**src/rtl/writeback_regfile_pkg.sv**
```systemverilog
// Shared architectural constants for the writeback, execute and decode stages.
// Latency: n/a (constants and a pure helper function only).
// Backpressure: n/a.
package writeback_regfile_pkg;

    // CPSR flag bit positions and mode field.
    localparam int CPSR_N      = 31;
    localparam int CPSR_Z      = 30;
    localparam int CPSR_C      = 29;
    localparam int CPSR_V      = 28;
    localparam int CPSR_MODE_HI = 4;
    localparam int CPSR_MODE_LO = 0;

    // Register index constants.
    localparam logic [3:0] R_LR = 4'hE;
    localparam logic [3:0] R_PC = 4'hF;

    // SVC mode with IRQ and FIQ masked.
    localparam logic [31:0] DEFAULT_RESET_CPSR = 32'h000000D3;

    // Branch targets are word aligned; the low two bits of an r15 write are dropped.
    function automatic logic [31:0] align_word(input logic [31:0] addr);
        return {addr[31:2], 2'b00};
    endfunction

endpackage

```
**src/rtl/writeback_regfile_bank.sv**
```systemverilog
// 15x32 register storage (r0-r14), one write port, three asynchronous read ports.
// Latency: write visible on read ports the cycle after the write edge; reads are combinational.
// Backpressure: none; caller gates the write enable.
// Ports: clk/rst_n, we/waddr/wdata write port, raddr0..2 -> rdata0..2 read ports.
module regfile_bank
    import writeback_regfile_pkg::*;
(
    input  logic        clk,
    input  logic        rst_n,
    input  logic        we,
    input  logic [3:0]  waddr,
    input  logic [31:0] wdata,
    input  logic [3:0]  raddr0,
    input  logic [3:0]  raddr1,
    input  logic [3:0]  raddr2,
    output logic [31:0] rdata0,
    output logic [31:0] rdata1,
    output logic [31:0] rdata2
);

    logic [31:0] mem [0:14];

    always_ff @(posedge clk or negedge rst_n) begin
        if (!rst_n) begin
            for (int i = 0; i < 15; i++) begin
                mem[i] <= '0;
            end
        end else if (we && (waddr != R_PC)) begin
            mem[waddr] <= wdata;
        end
    end

    // r15 has no storage; the parent substitutes the PC value for that index.
    assign rdata0 = (raddr0 == R_PC) ? '0 : mem[raddr0];
    assign rdata1 = (raddr1 == R_PC) ? '0 : mem[raddr1];
    assign rdata2 = (raddr2 == R_PC) ? '0 : mem[raddr2];

endmodule

```
**src/rtl/writeback_regfile.sv**
```systemverilog
// Writeback stage: commits execute results to r0-r14/CPSR, r15 writes become a registered redirect.
// Latency: 1 cycle to architectural state; read ports are combinational with same-cycle bypass.
// Backpressure: stall freezes all state (including a pending redirect); the slot behind a redirect is squashed.
// Ports: clk/Nrst; stall, inbubble, write_reg/num/data, incpsr from execute; read_pc and rd_num0..2 from
//        decode with rd_data0..2 returned; cpsr architectural flags; jmp/jmppc redirect to fetch.
module writeback_regfile
    import writeback_regfile_pkg::*;
#(
    parameter logic [31:0] RESET_CPSR     = DEFAULT_RESET_CPSR,
    parameter logic [31:0] PC_READ_OFFSET = 32'h8
) (
    input  logic        clk,
    input  logic        Nrst,
    input  logic        stall,
    input  logic        inbubble,
    input  logic        write_reg,
    input  logic [3:0]  write_num,
    input  logic [31:0] write_data,
    input  logic [31:0] incpsr,
    input  logic [31:0] read_pc,
    input  logic [3:0]  rd_num0,
    input  logic [3:0]  rd_num1,
    input  logic [3:0]  rd_num2,
    output logic [31:0] rd_data0,
    output logic [31:0] rd_data1,
    output logic [31:0] rd_data2,
    output logic [31:0] cpsr,
    output logic        jmp,
    output logic [31:0] jmppc
);

    // While jmp is high the incoming slot is wrong-path and must not commit.
    logic        commit;
    logic        byp_vld;
    logic        bank_we;
    logic [31:0] pc_rd_dat;
    logic [31:0] bank_dat0, bank_dat1, bank_dat2;

    assign commit    = !stall && !inbubble && !jmp;
    assign byp_vld   = commit && write_reg;
    assign bank_we   = byp_vld && (write_num != R_PC);
    assign pc_rd_dat = read_pc + PC_READ_OFFSET;

    regfile_bank u_bank (
        .clk    (clk),
        .rst_n  (Nrst),
        .we     (bank_we),
        .waddr  (write_num),
        .wdata  (write_data),
        .raddr0 (rd_num0),
        .raddr1 (rd_num1),
        .raddr2 (rd_num2),
        .rdata0 (bank_dat0),
        .rdata1 (bank_dat1),
        .rdata2 (bank_dat2)
    );

    // r15 wins over bypass, so a same-cycle r15 write never shows up as PC read data.
    assign rd_data0 = (rd_num0 == R_PC) ? pc_rd_dat :
                      (byp_vld && (write_num == rd_num0)) ? write_data : bank_dat0;
    assign rd_data1 = (rd_num1 == R_PC) ? pc_rd_dat :
                      (byp_vld && (write_num == rd_num1)) ? write_data : bank_dat1;
    assign rd_data2 = (rd_num2 == R_PC) ? pc_rd_dat :
                      (byp_vld && (write_num == rd_num2)) ? write_data : bank_dat2;

    always_ff @(posedge clk or negedge Nrst) begin
        if (!Nrst) begin
            cpsr  <= RESET_CPSR;
            jmp   <= 1'b0;
            jmppc <= '0;
        end else if (!stall) begin
            if (jmp) begin
                // Redirect lasts exactly one unstalled cycle; jmppc keeps its last target.
                jmp <= 1'b0;
            end else if (!inbubble) begin
                cpsr <= incpsr;
                if (write_reg && (write_num == R_PC)) begin
                    jmp   <= 1'b1;
                    jmppc <= align_word(write_data);
                end
            end
        end
    end

endmodule

```
**config.mk**
```make
export PLATFORM = ihp-sg13g2
export DESIGN_NAME = writeback_regfile
export DESIGN_NICKNAME = d
export VERILOG_FILES = /design/src/rtl/writeback_regfile_pkg.sv /design/src/rtl/writeback_regfile_bank.sv /design/src/rtl/writeback_regfile.sv
export SDC_FILE = /design/constraint.sdc
export NUM_CORES = 2
export LEC_CHECK = 0
export BUFFER_PORTS_ARGS = -buffer_cell sg13g2_buf_2
export CAP_MARGIN = 30
export CORE_UTILIZATION = 36
export CTS_CLUSTER_SIZE = 4
export DETAILED_ROUTE_END_ITERATION = 8
export GPL_TIMING_DRIVEN = 0
export RECOVER_POWER = 50
export SLEW_MARGIN = 20
export SYNTH_ARGS = -nofsm -noshare
export SYNTH_HDL_FRONTEND = slang
export SYNTH_SLANG_ARGS = --single-unit
```
**constraint.sdc**
```tcl
create_clock -name clk -period 1.6 [get_ports clk]
set_input_delay 0.24 -clock clk [delete_from_list [all_inputs] [get_ports clk]]
set_output_delay 0.24 -clock clk [all_outputs]
set_load 0.005 [all_outputs]
```
==> flow_metrics.py <==
metrics = {
    "critical_path": {
        "critical_path_class": "in2out",
        "crit_chain": "buf_4 > buf_8 > buf_4 > buf_4 > buf_4 > nand4_1 > buf_2 > buf_1 > buf_4 > o21ai_1 > o21ai_1 > buf_2",
        "reg2reg_from": "jmp",
        "crit_start": "rd_num0[2]",
        "cp.arrival_ns": 2.11,
        "startpoint_type": "input port",
        "timing.critical_path.mode_cell": "buf_4",
        "crit_path_top_delay_cell": "o21ai_1",
        "slowest_delay_ns": 0.23,
        "path_max_fanout": 8,
        "cp_top_family": "buffers and inverters",
        "worstPathRequired_ns": 1.36,
        "crit_path_end_kind": "output pin",
        "path_buf_inv": 9,
    },
    "sta": {
        "worst_pin_slew_ns": 0.5381,
        "drv_fanout": 1,
        "relSlewSlack_pct": 78.54,
        "setup_viol": 504,
        "clock_skew_ns": 0.03505,
        "clock.fmax_ghz": 0.4264,
        "timing.final.crit_period_ns": 2.345,
        "finalMaxSlewViolations": 0,
        "finalWorstSetupSlack_ns": -0.7452,
        "setup-tns-final_ns": -75.28,
        "final.period_utilization_pct": 146.6,
        "hold_violations": 0,
        "rsz0062_at_grt": "true",
    },
    "finish": {
        "syn2layout_area_growth_pct": 35.67,
        "fin_cells": 4098,
        "layout-drive-gt1-share_pct": 25.51,
        "fill_cells": 9312,
        "final_util_pct": 49.15,
        "final_nets": 4207,
    },
    "global_route": {
        "grt_max_degree": 17,
        "antenna_found_initial": 1,
        "track_usage_pct": 14.99,
        "grt_pass1_wl_microns": 334400,
        "grt_pass1_vias": 32420,
        "grt_overflow": 0,
    },
    "run": {
        "cap_viol_max_count": 0,
    },
    "die": {
        "tapCellCount": 0,
        "die_width_microns": 460.4,
        "rows": 112,
        "start_util_pct": 36.23,
        "die_h_microns": 460.4,
        "ioPinCount": 278,
        "core-area_sq_mm": 0.1798,
        "design.die.area_sq_mm": 0.2120,
    },
    "clocking": {
        "cts.clk_slew.worst_paths_ns": 0.02,
        "cts_root_buf": "buf_16",
        "clockBufferDepth": 4,
        "clk_latency_ns": 0.43,
        "htree_levels": 5,
        "cts.sinks": 543,
        "cts_buffers": 185,
        "cts_tree": "built",
    },
    "logic_synthesis": {
        "syn_area_sq_mm": 0.06516,
        "ys_seq_area_share_pct": 40.83,
        "synth_cell_types": 38,
        "ys_seq_elements": 543,
        "ys.warnings.count": 1,
        "synth_flop_cell": "dfrbpq_1",
        "synth.avg_cell_area_sq_um": 21.26,
        "synthCells": 3064,
    },
    "drt": {
        "metal4WireLength_microns": 37850,
        "firstDrtPassIters": 5,
        "vias": 34220,
        "wl_metal3_microns": 108700,
        "ant_nets": 0,
        "wl_per_cell_microns": 62.89,
        "wirelength_metal2_microns": 106300,
        "drc": 0,
        "routed_via_density": 8.349,
        "drt_iter0_drc": 4199,
        "wl_microns": 257700,
    },
    "placed_design": {
        "io_buffers": 214,
        "finalWeightedCongestion": 0.5289,
        "dp.cells": 3685,
        "hpwlAfterDp_microns": 194900,
    },
    "power_and_ir_drop": {
        "p_leak_nw": 6709,
        "power.density_mw_per_mm2": 600.5,
        "finalPower_mw": 53.09,
        "ir_drop_uv": 54350,
    },
    "status": {
        "outcome": "finished, violations left",
        "violations": "fanout limit, setup timing",
    },
    "worst_hold_path": {
        "hold_path.class": "in2reg",
        "hp-start": "write_data[9]",
    },
}
worst paths after layout:
kind | cells after the start | endpoint | slack, ns
max | 12 | rd_data0[11] | -0.75
min | 2 | u_bank.mem[425] | 0.08
max reg2reg | 17 | u_bank.mem[402] | -0.16
min reg2reg | 2 | cpsr[7] | 0.30
max in group asynchronous | 6 | u_bank.mem[123] | -0.02
min in group asynchronous | 3 | cpsr[20] | 0.69
Yosys cell counts (18+ instances only):
master	n	area [sq um]
a21oi_1	101	916.3
a221oi_1	63	914.5
a22oi_1	30	325.5
and2_1	25	226.8
buf_1	136	987.0
buf_2	127	1152
buf_4	66	958.0
buf_8	49	1156
dfrbpq_1	543	26600
inv_1	44	239.5
mux2_1	834	15130
mux4_1	239	9106
nand2_1	157	1139
nand2b_1	47	426.4
nand3_1	29	263.1
nor2_1	81	587.9
nor2b_1	24	217.7
nor3_1	129	1170
o21ai_1	235	2132
xnor2_1	18	261.3
power by group:
part / internal, mW / total (mW) / switching [mW]
sequential: 20.8 / 22.0 / 1.20
clock: 17.5 / 24.0 / 6.49
combinational: 3.82 / 7.12 / 3.30
sequential cells by signal, indices dropped and copies added (netlist names):
| register | flops |
|---|---|
| u_bank.mem | 480 |
| jmp | 1 |
| cpsr | 32 |
| jmppc | 30 |
stage by stage:
stage,worst slack (ns),hold WS [ns],instance area [sq um]
5_1_grt,-0.8409,0.01871,88390
3_3_place_gp,-5.927,0.2963,67100
3_5_place_dp,-2.115,0.2959,70050
6_report,-0.7452,0.08009,88400
2_1_floorplan,0.1591,0.2814,65160
4_1_cts,-0.7090,0.001643,86200
cell usage in the layout (no fill, tap or decap), types with 82 or more instances in the layout:
cell type,n
dfrbpq_1,542
nand2_1,146
nor3_1,82
buf_2,337
o21ai_1,235
mux4_1,239
buf_1,433
buf_4,99
buf_16,320
buf_8,169
mux2_1,832
routing by layer:
metal   vias up  global-route usage [%]  share of wire [%]
Metal5        -                  0.8511                1.9
Metal4      298                   4.949                 15
Metal3     2911                   23.34                 42
Metal2    16840                   31.89                 41
Metal1    14170                       -                  -
final cells by class:
| type | count | area (sq um) | area share (%) |
|---|---|---|---|
| plain buffers | 369 | 5704 | 6.453 |
| clock inverters | 1 | 5.443 | 0.006158 |
| multi-input cells | 2093 | 34490 | 39.02 |
| repair buffers | 850 | 12560 | 14.21 |
| inverters | 46 | 257.6 | 0.2915 |
| diodes | 1 | 5.443 | 0.006158 |
| flip-flops and latches | 543 | 26600 | 30.09 |
| clock buffers | 193 | 8754 | 9.904 |
| tie cells | 2 | 14.52 | 0.01642 |
logic make-up (layout without fill, tap and decap cells):
| kind of cell | after synthesis | count (layout) | share of synthesized area [%] |
|---|---|---|---|
| AOI/OAI and AO/OA | 433 | 433 | 6.659 |
| and+or+nand+nor | 559 | 559 | 7.550 |
| buffers and inverters | 427 | 1459 | 7.126 |
| xor gates and xnor gates | 28 | 28 | 0.6238 |
| other | 1 | 3 | 0.01114 |
| muxes | 1073 | 1073 | 37.20 |
| DFF | 543 | 543 | 40.83 |
what timing repair did:
item,in CTS,in global routing
endpoints found under the hold margin,51,17
resized for setup,766,175
endpoints found under the setup margin,563,455
pin swaps,107,89
hold buffers,43,11
setup buffers,114,74
No activity file was read; power rests on OpenSTA's default activity.
